Note: the PDK is modified. The flow below ran on ASAP7 with modified .lib files, in which the cells' delays, pin capacitances and power were randomly rescaled. The results are therefore not those of the original ASAP7. The other PDK files (.lef, .gds, wire RC) are unchanged.

`src/rtl/bin_to_bcd_seq_pkg.sv`:
```
// rtl/bin_to_bcd_seq_pkg.sv - shared constants and state encoding for the binary-to-BCD converter
package bin_to_bcd_seq_pkg;

  localparam int          BCD_DIGITS = 4;
  localparam int          BCD_W      = 16;
  localparam logic [15:0] BCD_MAX    = 16'h9999;
  localparam int          CNT_W      = 4;

  typedef enum logic {
    IDLE = 1'b0,
    CONV = 1'b1
  } state_t;

endpackage

```
`src/rtl/bcd_digit_adjust.sv`:
```
// rtl/bcd_digit_adjust.sv - add-3 correction for one BCD digit ahead of a double-dabble shift
module bcd_digit_adjust (
  input  logic [3:0] din,
  output logic [3:0] dout
);

  // A digit of 5..9 would become >= 10 after doubling, so pre-add 3 to carry into the next digit
  always_comb begin
    dout = (din >= 4'd5) ? (din + 4'd3) : din;
  end

endmodule

```
`src/rtl/bin_to_bcd_seq.sv`:
```
// rtl/bin_to_bcd_seq.sv - sequential double-dabble converter, 14-bit binary to saturating 4-digit BCD
module bin_to_bcd_seq
  import bin_to_bcd_seq_pkg::*;
#(
  parameter int BIN_W   = 14,
  parameter int MAX_VAL = 9999
) (
  input  logic             clk,
  input  logic             reset,
  input  logic             start,
  input  logic [BIN_W-1:0] bin,
  output logic             busy,
  output logic             done,
  output logic [BCD_W-1:0] bcd,
  output logic             overflow
);

  state_t             state_q, state_d;
  logic [BIN_W-1:0]   shift_q, shift_d;
  logic [BCD_W-1:0]   scratch_q, scratch_d;
  logic [CNT_W-1:0]   cnt_q, cnt_d;
  logic               ovf_flag_q, ovf_flag_d;
  logic               busy_q, busy_d;
  logic               done_q, done_d;
  logic [BCD_W-1:0]   bcd_q, bcd_d;
  logic               overflow_q, overflow_d;

  logic [BCD_W-1:0]   adj;
  logic [BCD_W-1:0]   shifted;
  logic               unused_adj_msb;

  for (genvar g = 0; g < BCD_DIGITS; g++) begin : g_digit
    bcd_digit_adjust u_adj (
      .din  (scratch_q[4*g +: 4]),
      .dout (adj[4*g +: 4])
    );
  end

  // The fifth decimal digit falls off the top; values that need it are saturated instead
  assign unused_adj_msb = adj[BCD_W-1];
  assign shifted        = {adj[BCD_W-2:0], shift_q[BIN_W-1]};

  // Next-state: accept a request in IDLE, otherwise perform one adjust-and-shift step per clock
  always_comb begin
    state_d    = state_q;
    shift_d    = shift_q;
    scratch_d  = scratch_q;
    cnt_d      = cnt_q;
    ovf_flag_d = ovf_flag_q;
    busy_d     = busy_q;
    done_d     = 1'b0;
    bcd_d      = bcd_q;
    overflow_d = overflow_q;
    case (state_q)
      IDLE: begin
        if (start) begin
          shift_d    = bin;
          scratch_d  = '0;
          cnt_d      = CNT_W'(BIN_W);
          ovf_flag_d = (int'(bin) > MAX_VAL);
          busy_d     = 1'b1;
          state_d    = CONV;
        end
      end
      CONV: begin
        scratch_d = shifted;
        shift_d   = {shift_q[BIN_W-2:0], 1'b0};
        cnt_d     = cnt_q - 1'b1;
        if (cnt_q == CNT_W'(1)) begin
          bcd_d      = ovf_flag_q ? BCD_MAX : shifted;
          overflow_d = ovf_flag_q;
          done_d     = 1'b1;
          busy_d     = 1'b0;
          state_d    = IDLE;
        end
      end
      default: state_d = IDLE;
    endcase
  end

  // State and registered outputs; reset aborts any conversion in flight
  always_ff @(posedge clk or negedge reset) begin
    if (!reset) begin
      state_q    <= IDLE;
      shift_q    <= '0;
      scratch_q  <= '0;
      cnt_q      <= '0;
      ovf_flag_q <= 1'b0;
      busy_q     <= 1'b0;
      done_q     <= 1'b0;
      bcd_q      <= '0;
      overflow_q <= 1'b0;
    end else begin
      state_q    <= state_d;
      shift_q    <= shift_d;
      scratch_q  <= scratch_d;
      cnt_q      <= cnt_d;
      ovf_flag_q <= ovf_flag_d;
      busy_q     <= busy_d;
      done_q     <= done_d;
      bcd_q      <= bcd_d;
      overflow_q <= overflow_d;
    end
  end

  assign busy     = busy_q;
  assign done     = done_q;
  assign bcd      = bcd_q;
  assign overflow = overflow_q;

endmodule

```
`config.mk`:
```
export PLATFORM = asap7
export DESIGN_NAME = bin_to_bcd_seq
export DESIGN_NICKNAME = d
export VERILOG_FILES = /design/src/rtl/bin_to_bcd_seq_pkg.sv /design/src/rtl/bcd_digit_adjust.sv /design/src/rtl/bin_to_bcd_seq.sv
export SDC_FILE = /design/constraint.sdc
export NUM_CORES = 1
export LEC_CHECK = 0
export ABC_AREA = 1
export ABC_CLOCK_PERIOD_IN_PS = 100
export BC_NLDM_LIB_FILES = /design/modified/asap7sc7p5t_AO_RVT_FF_nldm_211120.lib /design/modified/asap7sc7p5t_INVBUF_RVT_FF_nldm_220122.lib /design/modified/asap7sc7p5t_OA_RVT_FF_nldm_211120.lib /design/modified/asap7sc7p5t_SIMPLE_RVT_FF_nldm_211120.lib /design/modified/asap7sc7p5t_SEQ_RVT_FF_nldm_220123.lib
export CAP_MARGIN = 20
export CORE_MARGIN = 0.75
export CORE_UTILIZATION = 30
export CORNER = BC
export DETAILED_ROUTE_END_ITERATION = 10
export DONT_BUFFER_PORTS = 1
export GPL_TIMING_DRIVEN = 0
export PLACE_DENSITY_LB_ADDON = 0.3
export SYNTH_ARGS = -nofsm -noshare
export SYNTH_HDL_FRONTEND = slang
export SYNTH_SLANG_ARGS = --single-unit
```
`constraint.sdc`:
```
# times in ps, capacitances in fF
create_clock -name clk -period 100 [get_ports clk]
set_input_delay 20 -clock clk [delete_from_list [all_inputs] [get_ports clk]]
set_output_delay 20 -clock clk [all_outputs]
set_load 5 [all_outputs]
```
`asap7_excerpts/config.mk`:
```
# From asap7/config.mk (excerpt)
# A value set with ?= is a default, which the design's own settings replace.
export DONT_USE_CELLS          = *x1p*_ASAP7* *xp*_ASAP7*
export DONT_USE_CELLS          += SDF* ICG*
export IO_PLACER_H             ?= M4
export IO_PLACER_V             ?= M5
export PLACE_DENSITY ?= 0.60
export MIN_ROUTING_LAYER       ?= M2
export MIN_CLK_ROUTING_LAYER   ?= M4
export MAX_ROUTING_LAYER       ?= M7
```
`asap7_excerpts/tech.lef`:
```
# From asap7/lef/asap7_tech_1x_201209.lef (excerpt)
LAYER M2
  TYPE ROUTING ;
  DIRECTION HORIZONTAL ;
  WIDTH 0.018 ;
  PITCH 0.045 0.036 ;
END M2
LAYER M3
  TYPE ROUTING ;
  DIRECTION VERTICAL ;
  PITCH 0.036 ;
  WIDTH 0.018 ;
END M3
LAYER M4
  TYPE ROUTING ;
  DIRECTION HORIZONTAL ;
  PITCH 0.048 ;
  WIDTH 0.024 ;
END M4
LAYER M5
  TYPE ROUTING ;
  DIRECTION VERTICAL ;
  PITCH 0.048 ;
  WIDTH 0.024 ;
END M5
LAYER M6
  TYPE ROUTING ;
  DIRECTION HORIZONTAL ;
  PITCH 0.064 ;
  WIDTH 0.032 ;
END M6
LAYER M7
  TYPE ROUTING ;
  DIRECTION VERTICAL ;
  PITCH 0.064 ;
  WIDTH 0.032 ;
  TYPE ROUTING ;
  DIRECTION VERTICAL ;
END M7
# From asap7/lef/asap7sc7p5t_28_R_1x_220121a.lef (excerpt)
SITE asap7sc7p5t
  CLASS CORE ;
  SIZE 0.054 BY 0.270 ;
END asap7sc7p5t
```
`asap7_excerpts/setRC.tcl`:
```
# From asap7/setRC.tcl (excerpt)
# kohm/um and fF/um, for estimates until the routed wires are extracted.
set_layer_rc -layer M2 -resistance 4.62311E-02 -capacitance 1.84542E-01
set_layer_rc -layer M3 -resistance 3.63251E-02 -capacitance 1.53955E-01
set_layer_rc -layer M4 -resistance 2.03083E-02 -capacitance 1.89434E-01
set_layer_rc -layer M5 -resistance 1.93005E-02 -capacitance 1.71593E-01
set_layer_rc -layer M6 -resistance 1.18619E-02 -capacitance 1.76146E-01
set_layer_rc -layer M7 -resistance 1.25311E-02 -capacitance 1.47030E-01
set_wire_rc -signal -resistance 3.23151E-02 -capacitance 1.73323E-01
set_wire_rc -clock -resistance 5.13971E-02 -capacitance 1.44549E-01
```
`asap7_excerpts/modified/cells.lib`:
```
/* Modified .lib (not the original ASAP7 values) */
/* An excerpt, not the whole library; the values are the modified ones that the flow read. It holds,
   for a selection of cell families, the type with the most total area after synthesis of the first
   run. Some cells of the worst setup path after layout of the first run are included. Delay tables
   are given for some arcs of that path, cut to the rows and columns near its slews and loads. Where
   several tables fit an arc's edges, the slowest sets its delay; tables that set no delay on this
   path are left out. Further tables are examples, with their first few index points only. Units and
   nominal conditions, the same in each file, are given once. Other cells, attributes and tables are
   omitted. */
/* /design/modified/asap7sc7p5t_AO_RVT_FF_nldm_211120.lib (modified) */
library (asap7sc7p5t_AO_RVT_FF_nldm_211120) {
  delay_model : table_lookup;
  capacitive_load_unit (1,ff);
  leakage_power_unit : "1pW";
  time_unit : "1ps";
  voltage_unit : "1V";
  nom_voltage : 0.77;
  lu_table_template (delay_template_7x7_x1) {
    variable_1 : input_net_transition;
    variable_2 : total_output_net_capacitance;
  }
  cell (AOI21x1_ASAP7_75t_R) {
    area : 0.11664;
    leakage_power () {
      value : 55.7469;
    }
    pin (Y) {
      direction : output;
      function : "(!A1 * !B) + (!A2 * !B)";
      timing () {
        related_pin : "A1";
        timing_sense : negative_unate;
        timing_type : combinational;
        cell_rise (delay_template_7x7_x1) {
          index_1 ("5, 10, 20");
          index_2 ("0.36, 0.72");
          values ( \
            "5.66973, 6.65415", \
            "6.56293, 7.6573", \
            "7.78497, 9.04509" \
          );
        }
      }
    }
    pin (A1) {
      direction : input;
      capacitance : 1.02903;
    }
    pin (A2) {
      direction : input;
      capacitance : 0.904509;
    }
    pin (B) {
      direction : input;
      capacitance : 1.03054;
    }
  }
}
/* /design/modified/asap7sc7p5t_INVBUF_RVT_FF_nldm_220122.lib (modified) */
library (asap7sc7p5t_INVBUF_RVT_FF_nldm_211120) {
  lu_table_template (delay_template_7x7_x1) {
    variable_1 : input_net_transition;
    variable_2 : total_output_net_capacitance;
  }
  cell (BUFx12f_ASAP7_75t_R) {
    area : 0.26244;
    pin (Y) {
      direction : output;
      function : "A";
      timing () {
        related_pin : "A";
        timing_sense : positive_unate;
        timing_type : combinational;
        cell_fall (delay_template_7x7_x1) {
          index_1 ("10, 20, 40");
          index_2 ("5.76, 11.52");
          values ( \
            "12.4693, 14.0427", \
            "15.1782, 16.7638", \
            "19.1019, 20.7687" \
          );
        }
      }
    }
    pin (A) {
      direction : input;
      capacitance : 2.36759;
    }
  }
  cell (BUFx3_ASAP7_75t_R) {
    area : 0.08748;
    leakage_power () {
      value : 87.4116;
    }
    pin (Y) {
      direction : output;
      function : "A";
    }
    pin (A) {
      direction : input;
      capacitance : 0.631097;
    }
  }
  cell (INVx1_ASAP7_75t_R) {
    area : 0.04374;
    leakage_power () {
      value : 14.025;
    }
    pin (Y) {
      direction : output;
      function : "!A";
    }
    pin (A) {
      direction : input;
      capacitance : 0.526461;
    }
  }
  cell (INVx6_ASAP7_75t_R) {
    area : 0.11664;
    pin (Y) {
      direction : output;
      function : "!A";
      timing () {
        related_pin : "A";
        timing_sense : negative_unate;
        timing_type : combinational;
        cell_fall (delay_template_7x7_x1) {
          index_1 ("10, 20");
          index_2 ("5.76, 11.52, 23.04");
          values ( \
            "5.57943, 7.74815, 11.6447", \
            "7.05965, 9.93318, 14.3863" \
          );
        }
      }
    }
    pin (A) {
      direction : input;
      capacitance : 2.97723;
    }
  }
}
/* /design/modified/asap7sc7p5t_OA_RVT_FF_nldm_211120.lib (modified) */
library (asap7sc7p5t_OA_RVT_FF_nldm_211120) {
  lu_table_template (delay_template_7x7_x1) {
    variable_1 : input_net_transition;
    variable_2 : total_output_net_capacitance;
  }
  cell (OAI21x1_ASAP7_75t_R) {
    area : 0.11664;
    leakage_power () {
      value : 41.2086;
    }
    pin (Y) {
      direction : output;
      function : "(!A1 * !A2) + (!B)";
      timing () {
        related_pin : "B";
        timing_sense : negative_unate;
        timing_type : combinational;
        when : "(!A1 * A2)";
        cell_rise (delay_template_7x7_x1) {
          index_1 ("5, 10");
          index_2 ("0.72, 1.44");
          values ( \
            "3.70255, 4.5462", \
            "4.7317, 5.80355" \
          );
        }
      }
    }
    pin (A1) {
      direction : input;
      capacitance : 1.16486;
    }
    pin (A2) {
      direction : input;
      capacitance : 1.01418;
    }
    pin (B) {
      direction : input;
      capacitance : 1.29616;
    }
  }
}
/* /design/modified/asap7sc7p5t_SIMPLE_RVT_FF_nldm_211120.lib (modified) */
library (asap7sc7p5t_SIMPLE_RVT_FF_nldm_250407) {
  lu_table_template (delay_template_7x7) {
    variable_1 : input_net_transition;
    variable_2 : total_output_net_capacitance;
  }
  power_lut_template (power_template_7x7) {
    variable_1 : input_transition_time;
    variable_2 : total_output_net_capacitance;
  }
  cell (AND3x1_ASAP7_75t_R) {
    area : 0.08748;
    cell_leakage_power : 38.0446;
    leakage_power () {
      value : 38.0446;
    }
    pin (Y) {
      direction : output;
      function : "(A * B * C)";
      timing () {
        related_pin : "A";
        timing_sense : positive_unate;
        timing_type : combinational;
        cell_rise (delay_template_7x7) {
          index_1 ("5, 10");
          index_2 ("0.72, 1.44");
          values ( \
            "11.3844, 13.2347", \
            "12.292, 14.132" \
          );
        }
      }
    }
    pin (A) {
      direction : input;
      capacitance : 0.561857;
    }
    pin (B) {
      direction : input;
      capacitance : 0.526704;
    }
    pin (C) {
      direction : input;
      capacitance : 0.555059;
    }
  }
  cell (NAND2x1_ASAP7_75t_R) {
    area : 0.08748;
    cell_leakage_power : 46.0044;
    leakage_power () {
      value : 46.0044;
    }
    pin (Y) {
      direction : output;
      function : "(!A) + (!B)";
      timing () {
        related_pin : "A";
        timing_sense : negative_unate;
        timing_type : combinational;
        cell_rise (delay_template_7x7) {
          index_1 ("5, 10");
          index_2 ("0.72, 1.44");
          values ( \
            "5.35091, 6.73247", \
            "6.48185, 7.87166" \
          );
        }
      }
      internal_power () {
        related_pin : "B";
        rise_power (power_template_7x7) {
          index_1 ("5, 10");
          index_2 ("0.72, 1.44");
          values ( \
            "0.225323, 0.246351", \
            "0.205508, 0.223752" \
          );
        }
      }
    }
    pin (A) {
      direction : input;
      capacitance : 0.701337;
    }
    pin (B) {
      direction : input;
      capacitance : 0.702357;
    }
  }
  cell (NOR2x1_ASAP7_75t_R) {
    area : 0.08748;
    cell_leakage_power : 24.7714;
    leakage_power () {
      value : 24.7714;
    }
    pin (Y) {
      direction : output;
      function : "(!A * !B)";
      internal_power () {
        related_pin : "B";
        rise_power (power_template_7x7) {
          index_1 ("5, 10");
          index_2 ("0.72, 1.44, 2.88");
          values ( \
            "0.3147, 0.321972, 0.327822", \
            "0.306614, 0.312645, 0.320593" \
          );
        }
      }
    }
    pin (A) {
      direction : input;
      capacitance : 0.784397;
    }
    pin (B) {
      direction : input;
      capacitance : 0.795017;
    }
  }
  cell (NOR2x2_ASAP7_75t_R) {
    area : 0.1458;
    pin (Y) {
      direction : output;
      function : "(!A * !B)";
      timing () {
        related_pin : "B";
        timing_sense : negative_unate;
        timing_type : combinational;
        cell_fall (delay_template_7x7) {
          index_1 ("5, 10, 20");
          index_2 ("1.44, 2.88");
          values ( \
            "4.34242, 5.70393", \
            "5.33322, 6.79818", \
            "6.61189, 8.54922" \
          );
        }
      }
    }
    pin (A) {
      direction : input;
      capacitance : 1.51798;
    }
    pin (B) {
      direction : input;
      capacitance : 1.60314;
    }
  }
  cell (OR2x2_ASAP7_75t_R) {
    area : 0.08748;
    cell_leakage_power : 84.3712;
    leakage_power () {
      value : 84.3712;
    }
    pin (Y) {
      direction : output;
      function : "(A) + (B)";
      timing () {
        related_pin : "A";
        timing_sense : positive_unate;
        timing_type : combinational;
        cell_rise (delay_template_7x7) {
          index_1 ("5, 10");
          index_2 ("1.44, 2.88, 5.76");
          values ( \
            "10.9984, 12.812, 16.0091", \
            "12.2002, 14.0091, 17.2121" \
          );
        }
      }
    }
    pin (A) {
      direction : input;
      capacitance : 0.396142;
    }
    pin (B) {
      direction : input;
      capacitance : 0.394709;
    }
  }
  cell (TIEHIx1_ASAP7_75t_R) {
    area : 0.04374;
    cell_leakage_power : 0.527556;
    leakage_power () {
      value : 0.527556;
    }
    pin (H) {
      direction : output;
      function : "1";
    }
  }
  cell (XOR2x2_ASAP7_75t_R) {
    area : 0.16038;
    cell_leakage_power : 115.136;
    leakage_power () {
      value : 115.136;
    }
    pin (Y) {
      direction : output;
      function : "(A * !B) + (!A * B)";
      timing () {
        related_pin : "A";
        timing_sense : non_unate;
        timing_type : combinational;
        cell_rise (delay_template_7x7) {
          index_1 ("5, 10, 20");
          index_2 ("1.44, 2.88");
          values ( \
            "14.0825, 15.6586", \
            "14.9771, 16.5557", \
            "16.5328, 18.1127" \
          );
        }
      }
    }
    pin (A) {
      direction : input;
      capacitance : 0.946035;
    }
    pin (B) {
      direction : input;
      capacitance : 1.02765;
    }
  }
}
/* /design/modified/asap7sc7p5t_SEQ_RVT_FF_nldm_220123.lib (modified) */
library (asap7sc7p5t_SEQ_RVT_FF_nldm_220123) {
  lu_table_template (delay_template_7x7) {
    variable_1 : input_net_transition;
    variable_2 : total_output_net_capacitance;
  }
  power_lut_template (passive_power_template_7x1) {
    variable_1 : input_transition_time;
  }
  cell (DFFASRHQNx1_ASAP7_75t_R) {
    area : 0.37908;
    leakage_power () {
      value : 78.1751;
    }
    pin (QN) {
      direction : output;
      function : "IQN";
      timing () {
        related_pin : "CLK";
        timing_sense : non_unate;
        timing_type : rising_edge;
        cell_rise (delay_template_7x7) {
          index_1 ("10, 20");
          index_2 ("0.72, 1.44");
          values ( \
            "24.6138, 26.8806", \
            "26.3468, 28.6139" \
          );
        }
      }
    }
    pin (CLK) {
      direction : input;
      capacitance : 0.442774;
      internal_power () {
        when : "(!D * !RESETN * !SETN * !QN)";
        rise_power (passive_power_template_7x1) {
          index_1 ("5, 10, 20");
          values ( \
            "0.30774, 0.303287, 0.298974" \
          );
        }
      }
    }
    pin (D) {
      direction : input;
      capacitance : 0.548618;
    }
    pin (RESETN) {
      direction : input;
      capacitance : 0.70656;
    }
    pin (SETN) {
      direction : input;
      capacitance : 1.02472;
    }
    ff (IQN,IQNN) {
      clear : "!SETN";
      clocked_on : "CLK";
      next_state : "!D";
      preset : "!RESETN";
    }
  }
}
```
# results with the modified .lib
After elaboration in Yosys (flattened, before gate mapping)
Index checks and enable logic that the tools add are counted.
{"block": "word_totals", "reg_bits": 55, "latchBits": 0, "mem_bits_rw": 0, "rom_bits": 0, "input_bits": 17, "out_inout_bits": 19, "wordCells": 45, "n_memories": 0}
{"block": "classes", "n_addsub": 5, "multipliers": 0, "div": 0, "magnitude_cmp": 5, "eq_ne": 3, "shift": 0, "muxes": 19, "bitwise": 1, "n_reduce_logical": 3}
{"operator": "two-way mux 16 bit", "n": 2}
{"operator": "case mux 16 bit (2 select lines)", "n": 1}
{"operator": "case mux 14 bit (2 select lines)", "n": 1}
{"operator": "greater-or-equal comparator 4 x 3 -> 1 bit, second input constant", "n": 4}
{"operator": "two-way mux 4 bit", "n": 4}
{"operator": "> comparator 14 bit, second input constant", "n": 1}
{"operator": "two-way mux 14 bit", "n": 1}
{"operator": "adder 4 x 2 -> 4 bit, second input constant", "n": 3}
{"operator": "case mux 4 bit (2 select lines)", "n": 1}
{"operator": "two-way mux 1 bit", "n": 6}
{"operator": "AND reduction 2 bit", "n": 3}
{"operator": "equality test 4 x 1 -> 1 bit, second input constant", "n": 1}
{"operator": "case mux 1 bit (2 select lines)", "n": 2}
{"operator": "subtractor 4 x 1 -> 4 bit, second input constant", "n": 1}
{"operator": "adder 3 x 2 -> 3 bit, second input constant", "n": 1}
{"operator": "two-way mux 3 bit", "n": 1}
{"operator": "!= test 2 x 1 -> 1 bit, second input constant", "n": 1}
{"operator": "!= test 2 bit, second input constant", "n": 1}
{"operator": "inverter 1 bit", "n": 1}

Longest topological paths before layout
Gate-level depths: netlist of the first run.
{"block": "depth", "ltp_word": 3, "mapped_depth": 8, "depth_no_buf": 7}

By module
From an unflattened synthesis of the first run, not the netlist that was laid out.
{"block": "hier_totals", "cells_unflattened": 381, "area_unflattened_um2": 50.549}
{"mod": "bin_to_bcd_seq", "instances": 1, "cells_per_inst": 317, "area_per_inst_um2": 43.609, "seq_area_each_um2": 20.849}
{"mod": "bcd_digit_adjust", "instances": 4, "cells_per_inst": 16, "area_per_inst_um2": 1.735, "seq_area_each_um2": 0.000}

Worst setup path after synthesis of the first run
OpenSTA, ideal clock, no wires.
{"block": "synth_timing", "kind": "flip-flop to flip-flop", "startpoint": "reg state_q", "endpoint": "reg bcd_q[11] (netlist: bcd[11])", "setup_time_ps": 9.2, "arrival_ps": 91.4, "t_required_ps": 90.8, "path_slack_ps": -0.6, "stages_incl_launch_ff": 9, "n_path_buf": 2, "synth_period_minus_slack_ps": 100.6, "cell_sequence": "DFFASRHQNx1 BUFx6f INVx5 NAND3x1 NOR3x1 BUFx3 NAND2x1 NAND2x1 INVx2"}
{"block": "synth_via", "elab_chain_len": 1}
{"element": "from (decl)", "line_no": "bin_to_bcd_seq.sv:18", "source": "state_t state_q, state_d;"}
{"element": "from (signal assigned)", "line_no": "bin_to_bcd_seq.sv:94", "source": "state_q <= state_d;"}
{"element": "AND reduction 2 bit (no source line)"}
{"element": "to (signal assigned)", "line_no": "bin_to_bcd_seq.sv:91", "source": "bcd_q <= '0;"}
{"element": "to (signal assigned)", "line_no": "bin_to_bcd_seq.sv:101", "source": "bcd_q <= bcd_d;"}
{"element": "to (decl)", "line_no": "bin_to_bcd_seq.sv:25", "source": "logic [BCD_W-1:0] bcd_q, bcd_d;"}
No other way between the ends.
A chain may end at the register's enable or synchronous reset.

Worst setup path in the final report of the first run
{"block": "layout_timing", "startpoint": "reg state_q", "endpoint": "reg shift_q[8]"}
{"block": "layout_via", "elab_chain_len": 2, "word_cells_on_any_way": 3, "cone_classes": "1 x eq/ne; 1 x mux; 1 x bitwise"}
{"element": "inverter 1 bit"}
{"element": "case mux 14 bit (2 select lines) or != test 2 bit (tied branches)"}
{"element": "to (signal assigned)", "line_no": "bin_to_bcd_seq.sv:95", "source": "shift_q <= shift_d;"}
{"element": "to (decl)", "line_no": "bin_to_bcd_seq.sv:19", "source": "logic [BIN_W-1:0] shift_q, shift_d;"}
Several ways; a longest one is shown, not always the timed one.

The excerpt's cells in the synthesized netlist of the first run
{"lib_cell": "DFFASRHQNx1", "n": 55, "total_area_um2": 20.849}
{"lib_cell": "NAND2x1", "n": 104, "total_area_um2": 9.098}
{"lib_cell": "NOR2x1", "n": 32, "total_area_um2": 2.799}
{"lib_cell": "OAI21x1", "n": 17, "total_area_um2": 1.983}
{"lib_cell": "INVx1", "n": 39, "total_area_um2": 1.706}
{"lib_cell": "NOR2x2", "n": 7, "total_area_um2": 1.021}
{"lib_cell": "XOR2x2", "n": 6, "total_area_um2": 0.962}
{"lib_cell": "AOI21x1", "n": 7, "total_area_um2": 0.816}
{"lib_cell": "AND3x1", "n": 7, "total_area_um2": 0.612}
{"lib_cell": "BUFx3", "n": 5, "total_area_um2": 0.437}
{"lib_cell": "OR2x2", "n": 4, "total_area_um2": 0.350}
{"lib_cell": "BUFx12f", "n": 1, "total_area_um2": 0.262}
{"lib_cell": "TIEHIx1", "n": 1, "total_area_um2": 0.044}
{"lib_cell": "types not in the excerpt (11)", "n": 45, "total_area_um2": 6.124}
{"lib_cell": "all cells", "n": 330, "total_area_um2": 47.064}

Slew, load and delay along the final worst setup path of the first run
Loads are pin plus wire capacitance. Wire resistance can move a delay away from a plain table lookup.
{"block": "layout_launch", "kind": "flip-flop to flip-flop", "launch_clock_arrival_ps": 38.7}
{"lib_cell": "DFFASRHQNx1", "arc": "CLK->QN", "edges": "rise->rise", "input_wire_delay_ps": 0.0, "in_slew_ps": 18.4, "output_load_fF": 1.43, "cell_delay_ps": 28.2, "out_arrival_ps": 66.9}
{"lib_cell": "BUFx6f", "arc": "A->Y", "edges": "rise->rise", "input_wire_delay_ps": 0.1, "in_slew_ps": 11.7, "output_load_fF": 8.30, "cell_delay_ps": 14.1, "out_arrival_ps": 81.1}
{"lib_cell": "INVx6", "arc": "A->Y", "edges": "rise->fall", "input_wire_delay_ps": 1.0, "in_slew_ps": 11.6, "output_load_fF": 4.49, "cell_delay_ps": 5.2, "out_arrival_ps": 87.3}
{"lib_cell": "NOR2x2", "arc": "B->Y", "edges": "fall->rise", "input_wire_delay_ps": 0.3, "in_slew_ps": 6.1, "output_load_fF": 5.96, "cell_delay_ps": 8.8, "out_arrival_ps": 96.4}
{"lib_cell": "INVx5", "arc": "A->Y", "edges": "rise->fall", "input_wire_delay_ps": 1.1, "in_slew_ps": 16.8, "output_load_fF": 9.25, "cell_delay_ps": 8.2, "out_arrival_ps": 105.7}
{"lib_cell": "BUFx12f", "arc": "A->Y", "edges": "fall->fall", "input_wire_delay_ps": 1.7, "in_slew_ps": 13.7, "output_load_fF": 7.75, "cell_delay_ps": 13.8, "out_arrival_ps": 121.2}
{"lib_cell": "NOR2x2", "arc": "B->Y", "edges": "fall->rise", "input_wire_delay_ps": 0.5, "in_slew_ps": 7.2, "output_load_fF": 1.70, "cell_delay_ps": 5.2, "out_arrival_ps": 126.9}
{"lib_cell": "NOR2x2", "arc": "B->Y", "edges": "rise->fall", "input_wire_delay_ps": 0.1, "in_slew_ps": 7.4, "output_load_fF": 1.32, "cell_delay_ps": 4.7, "out_arrival_ps": 131.7}
{"lib_cell": "OAI21x1", "arc": "B->Y", "edges": "fall->rise", "input_wire_delay_ps": 0.0, "in_slew_ps": 6.2, "output_load_fF": 0.76, "cell_delay_ps": 4.0, "out_arrival_ps": 135.7}
{"block": "layout_capture", "arrival_ps": 135.8, "t_required_ps": 130.7, "path_slack_ps": -5.1}

# results with the modified .lib
==> flow_metrics.py, run 1 <==
metrics = {
    "outcome": {
        "status": "finished, violations left",
        "violations": "negative setup slack",
    },
    "clock_tree": {
        "cts-root-buf": "BUFx4",
        "numClockSinks": 55,
        "insertion_delay_ps": 40,
        "cts_buffer_depth": 2,
        "clkTransAtPathRegs_ps": 20,
        "cts_buffers": 5,
        "cts_max_level": 2,
        "cts_tree": "built",
    },
    "power_and_ir_drop": {
        "p_switching_mw": 2.08,
        "power_density_nw_per_um2": 76700,
        "pwr-share-comb": 0.549,
        "power_mw": 4.47,
        "power.share.switching": 0.466,
        "internal_power_mw": 2.39,
        "ir_drop_mv": 12.5,
        "pwr-share-clk": 0.096,
        "p_leak_nw": 18.0,
        "power_frac_seq": 0.355,
    },
    "synth": {
        "synth_area_leaders": "DFFASRHQNx1 44%, NAND2x1 19%, NAND3x1 9.2%, NOR2x1 5.9%, OAI21x1 4.2%",
        "yosys.area_share.simple": 0.390,
        "ys_seq_area_frac": 0.443,
        "ys_ff_latch": 55,
        "synth-compound-area-share": 0.0728,
        "synthCells": 330,
        "yosysTopAreaCell": "DFFASRHQNx1",
        "syn-cell-area_um2": 47.1,
        "yosys.area_share.xor_xnor": 0.0239,
        "ys.flop_type": "DFFASRHQNx1",
        "avgSynthCellArea_um2": 0.143,
        "synth_comb_area_leader": "simple AND/OR/NAND/NOR gates",
        "ys_types": 24,
        "synth.top_cell.area_share": 0.443,
        "synthTopCellsByCount": "104 x NAND2x1, 55 x DFFASRHQNx1, 39 x INVx1",
        "ys_warn_count": 1,
        "synthAdderAreaFrac": 0,
        "synthArstFlopShare": 1.00,
        "yosysMostFrequentCell": "NAND2x1",
    },
    "final_layout": {
        "multi_input_area_um2": 23.2,
        "area_growth_pct": 23.8,
        "nets": 456,
        "drive_gt1_frac": 0.261,
        "antenna_cells": 0,
        "seq_area_um2": 20.8,
        "nFillCells": 790,
    },
    "worst_setup_path": {
        "crit_slowest_cell": "DFFASRHQNx1",
        "cpPeakStageDelay_ps": 28,
        "end_kind": "register",
        "crit_buf_inv": 4,
        "cp.arrival_ps": 136,
        "crit_family": "buffers and inverters",
        "start_kind": "register",
        "critPathMostFrequentCell": "NOR2x2",
        "crit_chain": "BUFx6f > INVx6 > NOR2x2 > INVx5 > BUFx12f > NOR2x2 > NOR2x2 > OAI21x1",
        "path_class": "reg -> reg",
        "crit_required_ps": 131,
        "worstPathMaxFanout": 7,
    },
    "drt": {
        "wl_m4_um": 41,
        "first_iter_violations": 47,
        "drcViolationCount": 0,
        "vias": 2928,
        "via_per_inst": 5.50,
        "top_layer": "M5",
        "m3_wirelength_um": 411,
        "dr.pass1.iters": 2,
        "finalWirelength_um": 821,
        "antenna_left": 0,
        "wl_m2_um": 354,
        "wl_per_cell_um": 1.54,
    },
    "timing": {
        "setup_viol": 27,
        "tns_ps": -62.7,
        "min_period_ps": 105,
        "slew_violations": 0,
        "worst_pin_slew_ps": 167,
        "fmax_ghz": 9.51,
        "rsz0062_at_grt": "true",
        "fin_skew_ps": 2.75,
        "slew_headroom": 0.477,
        "hold_violations": 0,
        "setup_slack_ps": -5.13,
        "worst_hold_slack_ps": 3.07,
        "fin_crit_sh": 1.05,
    },
    "job": {
        "maxCapViolations": 0,
    },
    "floorplanning": {
        "die_area_um2": 197,
        "start_util": 0.304,
        "dieHeight_um": 14.0,
        "die_width_um": 14.0,
        "core-area_um2": 155,
        "rows": 46,
        "io_pins": 36,
    },
    "global_routing": {
        "grt-ovfl-total": 0,
        "grt_first_pass_wirelength_mm": 1.34,
        "grt_max_degree": 56,
        "grtUsageTotal": 0.0539,
        "grt_pass1_vias": 2845,
    },
    "hold_path": {
        "hp-class": "in -> reg",
    },
    "place": {
        "dpl.hpwl_um": 570,
        "place.gp.congestion": 0.544,
        "io_buffers": 0,
    },
}
## what timing repair did
action,in CTS,in global routing
gates resized for setup,36,15
hold buffers,32,0
cloned,2,0
endpoints found under the hold margin,70,0
pin swaps,0,3
setup buffers,12,2
endpoints found under the setup margin,63,64
## power groups by stage
stage / Clock [mW] / Combinational [mW] / Sequential, mW
CTS: 0.443 / 2.46 / 1.58
floorplan: 0 / 2.05 / 1.54
detailed placement: 0 / 2.26 / 1.57
global placement: 0 / 2.24 / 1.57
global route: 0.463 / 2.61 / 1.61
finish: 0.428 / 2.45 / 1.59
## routing by layer
layer	global-route usage	vias to the layer above
M2	0.122	1656
M6	0	0
M4	0.0178	19
M7	0	-
M1	-	1163
M3	0.110	90
M5	0.0111	0
## placed cells by master (no fill, tap or decap), types with 15 or more instances in the layout
cell and n:
TIEHIx1 55, BUFx2 33, NAND3x1 27, OAI21x1 17
INVx1 19, DFFASRHQNx1 55, NOR2x1 29, BUFx3 15
INVx3 16, NAND2x1 103
## worst reg2reg max path, stage delays in order (launching register included)
cell and delay, ps:
DFFASRHQNx1 28, BUFx6f 14, INVx6 6, NOR2x2 9, INVx5 9, BUFx12f 16
NOR2x2 6, NOR2x2 5, OAI21x1 4
## stage by stage
step | instance area, µm² | setup WS (ps) | util | instances
after floorplan | 49.5 | 0.591 | - | 384
after global placement | 52.1 | -12.2 | 0.337 | 476
after detailed placement | 52.1 | -12.3 | 0.337 | 476
after CTS | 57.8 | -4.52 | 0.373 | 530
after global routing | 58.2 | -9.19 | 0.376 | 532
final | 58.2 | -5.13 | 0.376 | 532
## registers in the layout (all words and copies together) (netlist names)
| name | cells |
|---|---|
| scratch_q | 16 |
| ovf_flag_q | 1 |
| shift_q | 14 |
| overflow | 1 |
| cnt_q | 4 |
| done | 1 |
| state_q | 1 |
| bcd | 16 |
| busy | 1 |
## logic make-up after synthesis
family                 count (synthesis)
flip-flops                            55
AO/OA/AOI/OAI                         30
buffers and inverters                 55
AND/OR/NAND/NOR                      182
other                                  1
XOR/XNOR                               7
## area by class of cell
| class | count | share of cell area |
|---|---|---|
| plain buffers | 9 | 0.0223 |
| multi-input cells | 219 | 0.397 |
| clock buffers | 8 | 0.0203 |
| flip-flops and latches | 55 | 0.358 |
| tie cells | 55 | 0.0413 |
| repair buffers | 48 | 0.0676 |
| well taps | 92 | 0.0461 |
| inverters | 46 | 0.0471 |
## worst paths after layout
path / startpoint / end / slack [ps] / cells after the start
worst max-delay path: state_q$_DFF_PN0_ / shift_q[8]$_DFFE_PN0P_ / -5 / 8
worst min-delay path: start / cnt_q[2]$_DFFE_PN0P_ / 3 / 3
worst max register to register: state_q$_DFF_PN0_ / shift_q[8]$_DFFE_PN0P_ / -5 / 8
worst min register to register: shift_q[0]$_DFFE_PN0P_ / shift_q[1]$_DFFE_PN0P_ / 24 / 1
max in group asynchronous: reset / shift_q[8]$_DFFE_PN0P_ / 52 / 1
min in group asynchronous: reset / bcd[6]$_DFFE_PN0P_ / 13 / 1
(Power assumes the default switching activity.)
==> inputs of run 2 (changes only) <==
--- a/config.mk
+++ b/config.mk
@@ -16,6 +16,7 @@
 export DONT_BUFFER_PORTS = 1
 export GPL_TIMING_DRIVEN = 0
 export PLACE_DENSITY_LB_ADDON = 0.3
+export SKIP_CTS_REPAIR_TIMING = 1
 export SYNTH_ARGS = -nofsm -noshare
 export SYNTH_HDL_FRONTEND = slang
 export SYNTH_SLANG_ARGS = --single-unit
# results with the modified .lib
==> run 2 against run 1 <==
Against the previous run:
- the run still ends with negative setup slack unresolved
- non-clock buffer count is 6 higher
- via count is 0.27% lower
- first-iteration DRC count is 49% lower
- critical path depth stayed put
- combinational power is 2% higher
- clock power hardly changed
- global-route usage is 0.27 points lower
- sequential share of layout area is 0.38 points lower
- critical endpoint unchanged
- register-to-register slack hardly changed
- highest routed layer unchanged
==> flow_metrics.py, run 2 (synthesis gave the netlist of run 1 again) <==
metrics = {
    "clock_tree": {
        "insertion_delay_ps": 39,
        "cts-root-buf": "BUFx4",
        "clkTransAtPathRegs_ps": 19,
        "cts_buffer_depth": 2,
        "numClockSinks": 55,
        "cts_tree": "built",
        "cts_buffers": 5,
        "cts_max_level": 2,
    },
    "worst_setup_path": {
        "start_kind": "register",
        "rr_startpoint": "state_q$_DFF_PN0_",
        "worstRegToRegCells": 8,
        "cp-endpoint": "shift_q[8]$_DFFE_PN0P_",
        "path_class": "reg -> reg",
        "crit_required_ps": 131,
        "end_kind": "register",
        "crit_start": "state_q$_DFF_PN0_",
        "cp.arrival_ps": 137,
        "rr_endpoint": "shift_q[8]$_DFFE_PN0P_",
        "worstPathMaxFanout": 8,
        "reg2reg_slack_ps": -7,
    },
    "final_layout": {
        "final_common_cell": "NAND2x1",
        "antenna_cells": 0,
        "design_area_um2": 58.9,
        "drive_gt1_frac": 0.271,
        "fin_util": 0.380,
        "area_growth_pct": 25.1,
        "instances_no_fill": 538,
        "layout_common_cells": "102 x NAND2x1, 55 x DFFASRHQNx1, 55 x TIEHIx1, 33 x BUFx2, 30 x NOR2x1",
        "nets": 462,
    },
    "place": {
        "postPlaceCellArea_um2": 52.1,
        "dpl.hpwl_um": 570,
        "dp_cells": 476,
        "place.gp.congestion": 0.544,
        "io_buffers": 0,
    },
    "floorplanning": {
        "rows": 46,
        "io_pins": 36,
        "die_width_um": 14.0,
        "dieHeight_um": 14.0,
        "core-area_um2": 155,
        "start_util": 0.304,
        "die_area_um2": 197,
    },
    "power_and_ir_drop": {
        "power_density_nw_per_um2": 76800,
        "p_leak_nw": 18.4,
        "power_mw": 4.52,
        "ir_drop_mv": 11.9,
    },
    "timing": {
        "min_period_ps": 107,
        "slew_violations": 0,
        "rsz0062_at_grt": "true",
        "hold_violations": 0,
        "fmax_ghz": 9.39,
        "slew_headroom": 0.479,
        "worst_pin_slew_ps": 167,
        "fin_crit_sh": 1.07,
        "fin_skew_ps": 2.24,
        "setup_viol": 27,
        "tns_ps": -89.4,
        "setup_slack_ps": -6.53,
    },
    "global_routing": {
        "grt-ovfl-total": 0,
        "use_m2": 0.113,
        "m3_usage": 0.103,
        "grt_max_degree": 56,
        "grt-busiest-layer": "M2",
        "grt_first_pass_wirelength_mm": 1.26,
        "grt_pass1_vias": 2636,
        "globalRoutem4Util": 0.0221,
        "grtUsageTotal": 0.0512,
    },
    "job": {
        "maxCapViolations": 0,
    },
    "outcome": {
        "status": "finished, violations left",
        "violations": "negative setup slack",
    },
    "drt": {
        "finalWirelength_um": 816,
        "vias": 2920,
        "first_iter_violations": 24,
        "drcViolationCount": 0,
        "via_per_inst": 5.43,
        "antenna_left": 0,
        "wl_per_cell_um": 1.52,
        "dr.pass1.iters": 3,
    },
    "hold_path": {
        "hp-class": "in -> reg",
    },
}
run 2: cell count changes in the layout (fill, tap and decap cells not counted):
| cell | before | now |
|---|---|---|
| INVx3 | 16 | 15 |
| NOR2x2 | 10 | 9 |
| INVx4 | 0 | 1 |
| BUFx4f | 1 | 0 |
| NAND2x1 | 103 | 102 |
| BUFx6f | 6 | 8 |
| NOR2x1 | 29 | 30 |
| NAND2x2 | 1 | 2 |
| BUFx3 | 15 | 20 |
run 2: per-stage QoR:
stage / hold WS [ps] / worst slack, ps
2_1_floorplan: 9.18 / 0.591
3_3_place_gp: 11.7 / -12.2
3_5_place_dp: 12.3 / -12.3
4_1_cts: -31.4 / -14.4
5_1_grt: 0.498 / -11.0
6_report: 2.74 / -6.53
run 2: critical path, cell delays in order (launching register included):
cell         delay (ps)
DFFASRHQNx1          28
BUFx6f               14
INVx6                 5
NOR2x2               10
INVx5                 9
BUFx12f              14
NOR2x2                5
NOR2x2                5
OAI21x1               4
run 2: metal layers:
metal	wire [µm]	up-vias
M1	-	1175
M2	350	1647
M3	409	79
M4	41	19
M5	15	0
M6	0	0
M7	0	-
run 2: area by class of cell:
type	instances	area [µm²]
inverters	46	2.76
fillers	778	96.1
repair buffers	54	4.49
multi-input cells	219	23.2
well taps	92	2.68
flip-flops and latches	55	20.8
tie cells	55	2.41
plain buffers	9	1.36
clock buffers	8	1.18
run 2: worst min-delay path by stage:
stage,start,to,cells after the start
finish,bin[8],ovf_flag_q$_DFFE_PN0P_,6
global route,bin[8],ovf_flag_q$_DFFE_PN0P_,6
CTS,reset,bcd[6]$_DFFE_PN0P_,0
detailed placement,reset,bcd[6]$_DFFE_PN0P_,0
global placement,reset,bcd[6]$_DFFE_PN0P_,0
floorplan,reset,bcd[0]$_DFFE_PN0P_,0
run 2: power by group:
group          leakage (nW)  internal (mW)  switching [mW]  total [mW]
Combinational          15.2          0.989            1.53        2.51
Clock                 0.677          0.180           0.247       0.427
Sequential             2.58           1.26           0.320        1.58
==> inputs of run 3 (changes only) <==
--- a/config.mk
+++ b/config.mk
@@ -8,14 +8,15 @@
 export ABC_AREA = 1
 export ABC_CLOCK_PERIOD_IN_PS = 100
 export BC_NLDM_LIB_FILES = /design/modified/asap7sc7p5t_AO_RVT_FF_nldm_211120.lib /design/modified/asap7sc7p5t_INVBUF_RVT_FF_nldm_220122.lib /design/modified/asap7sc7p5t_OA_RVT_FF_nldm_211120.lib /design/modified/asap7sc7p5t_SIMPLE_RVT_FF_nldm_211120.lib /design/modified/asap7sc7p5t_SEQ_RVT_FF_nldm_220123.lib
-export CAP_MARGIN = 20
 export CORE_MARGIN = 0.75
 export CORE_UTILIZATION = 30
 export CORNER = BC
 export DETAILED_ROUTE_END_ITERATION = 10
 export DONT_BUFFER_PORTS = 1
 export GPL_TIMING_DRIVEN = 0
+export MAX_ROUTING_LAYER = M5
 export PLACE_DENSITY_LB_ADDON = 0.3
+export REMOVE_ABC_BUFFERS = 1
 export SKIP_CTS_REPAIR_TIMING = 1
 export SYNTH_ARGS = -nofsm -noshare
 export SYNTH_HDL_FRONTEND = slang
# results with the modified .lib
==> run 3 against run 2 <==
Against the previous run:
- the flow finishes with violations (negative hold slack, negative setup slack)
- via count down 2.8%
- non-clock buffer count down 18
- critical path type unchanged
- highest routed layer unchanged
- clock skew up 0.86 ps
- combinational power down 3%
- first-iteration DRC count up 67%
- global-route usage up 1.4 points
- hold slack worse by 14 ps
- power down 2.5%
- sequential power about the same
- sequential share of layout area up 1.0 points
- worst setup slack worse by 1.1 ps
==> flow_metrics.py, run 3 (synthesis gave the netlist of run 1 again) <==
metrics = {
    "outcome": {
        "status": "finished, violations left",
        "violations": "negative hold slack, negative setup slack",
    },
    "place": {
        "io_buffers": 0,
        "place.gp.congestion": 0.549,
        "dp_cells": 467,
        "postPlaceCellArea_um2": 51.0,
        "pre_cts_ws_ps": -85.0,
        "dpl.hpwl_um": 517,
    },
    "final_layout": {
        "area_growth_pct": 21.5,
        "drive_gt1_frac": 0.247,
        "layout_common_cells": "101 x NAND2x1, 55 x DFFASRHQNx1, 55 x TIEHIx1, 29 x NOR2x1",
        "nFillCells": 740,
        "antenna_cells": 0,
        "design_area_um2": 57.2,
        "final_common_cell": "NAND2x1",
        "nets": 445,
        "instances_no_fill": 521,
    },
    "timing": {
        "rsz0062_at_grt": "true",
        "setup_viol": 32,
        "worst_pin_slew_ps": 164,
        "slew_headroom": 0.489,
        "hold_violations": 15,
        "setup_slack_ps": -7.67,
        "fin_crit_sh": 1.08,
        "fmax_ghz": 9.29,
        "fin_skew_ps": 3.10,
        "slew_violations": 0,
        "min_period_ps": 108,
        "worst_hold_slack_ps": -11.1,
    },
    "global_routing": {
        "grt_first_pass_wirelength_mm": 1.26,
        "grtUsageTotal": 0.0655,
        "grt_max_degree": 56,
        "grt_pass1_vias": 2608,
        "grt-ovfl-total": 0,
    },
    "drt": {
        "via_per_inst": 5.45,
        "drcViolationCount": 0,
        "dr.pass1.iters": 3,
        "vias": 2837,
        "antenna_left": 0,
        "first_iter_violations": 40,
        "finalWirelength_um": 816,
        "wl_per_cell_um": 1.57,
    },
    "worst_setup_path": {
        "reg2reg_slack_ps": -8,
        "path_class": "reg -> reg",
        "crit_family": "flip-flops",
        "end_kind": "register",
        "crit_buf_inv": 2,
        "crit_chain": "BUFx6f > BUFx4 > AND3x1 > NOR2x2 > OAI21x1",
        "crit_slowest_cell": "DFFASRHQNx1",
        "crit_required_ps": 130,
        "worstRegToRegCells": 5,
        "cpPeakStageDelay_ps": 36,
        "start_kind": "register",
        "cp.arrival_ps": 138,
        "rr_endpoint": "shift_q[8]$_DFFE_PN0P_",
        "rr_startpoint": "state_q$_DFF_PN0_",
        "worstPathMaxFanout": 6,
    },
    "hold_path": {
        "whs_endpoint": "ovf_flag_q$_DFFE_PN0P_",
        "hp-class": "in -> reg",
        "holdPathStages": 3,
        "hold_start": "start",
    },
    "floorplanning": {
        "core-area_um2": 155,
        "io_pins": 36,
        "rows": 46,
        "die_width_um": 14.0,
        "start_util": 0.304,
        "die_area_um2": 197,
        "dieHeight_um": 14.0,
    },
    "job": {
        "maxCapViolations": 0,
    },
    "clock_tree": {
        "cts_max_level": 2,
        "cts_buffers": 5,
        "insertion_delay_ps": 40,
        "numClockSinks": 55,
        "cts-root-buf": "BUFx4",
        "cts_tree": "built",
        "clkTransAtPathRegs_ps": 19,
        "cts_buffer_depth": 2,
    },
    "power_and_ir_drop": {
        "power_density_nw_per_um2": 77100,
        "p_leak_nw": 17.2,
        "ir_drop_mv": 13.7,
    },
}
[run 3: cell types whose count changed in the layout (fill, tap and decap cells not counted), moves of 2 or more]
| cell | change |
|---|---|
| BUFx2 | -6 |
| INVx2 | -2 |
| INVx1 | +2 |
| BUFx3 | -9 |
| BUFx6f | -3 |
[run 3: worst max-delay path by stage]
stage	start	endpoint	slack, ps	cells after the start
3_3_place_gp	state_q$_DFF_PN0_	scratch_q[1]$_DFFE_PN0P_	-85	5
3_5_place_dp	state_q$_DFF_PN0_	scratch_q[1]$_DFFE_PN0P_	-85	5
2_1_floorplan	state_q$_DFF_PN0_	scratch_q[1]$_DFFE_PN0P_	-54	5
6_report	state_q$_DFF_PN0_	shift_q[8]$_DFFE_PN0P_	-8	5
4_1_cts	state_q$_DFF_PN0_	scratch_q[1]$_DFFE_PN0P_	-88	5
5_1_grt	state_q$_DFF_PN0_	shift_q[10]$_DFFE_PN0P_	-10	6
[run 3: per-layer routing]
layer  routed length (µm)  share of wire  global-route usage  vias to the layer above
M1                      -              -                   -                     1140
M2                    348           0.43               0.114                     1587
M3                    408           0.50               0.101                       95
M4                     46          0.056              0.0202                       15
M5                     12          0.015              0.0105                        0
M6                      0              0                   -                        0
M7                      0              0                   -                        -
[run 3: final cells by class]
cell class	instances	area, µm²	share of cell area
tie cells	55	2.41	0.0421
repair inverters	1	0.0729	0.00127
flip-flops and latches	55	20.8	0.365
clock buffers	8	0.933	0.0163
inverters	46	2.76	0.0482
well taps	92	2.68	0.0469
repair buffers	45	4.07	0.0711
multi-input cells	219	23.4	0.409
[run 3: worst register-to-register path: stages, from the launching register on]
cell	delay, ps
DFFASRHQNx1	36
BUFx6f	17
BUFx4	21
AND3x1	15
NOR2x2	6
OAI21x1	4
[run 3: power breakdown]
| group | total, mW | switching, mW | internal [mW] |
|---|---|---|---|
| clock | 0.373 | 0.239 | 0.134 |
| combinational | 2.44 | 1.51 | 0.935 |
| sequential | 1.60 | 0.335 | 1.26 |
| total | 4.41 | 2.08 | 2.33 |
[run 3: stage by stage]
stage / TNS (ps) / utilization / power [mW]
after floorplan: -2148 / - / 3.52
after global placement: -3630 / 0.329 / 3.73
after detailed placement: -3681 / 0.329 / 3.76
after CTS: -3848 / 0.335 / 4.13
after global routing: -248 / 0.369 / 4.63
final: -129 / 0.369 / 4.41
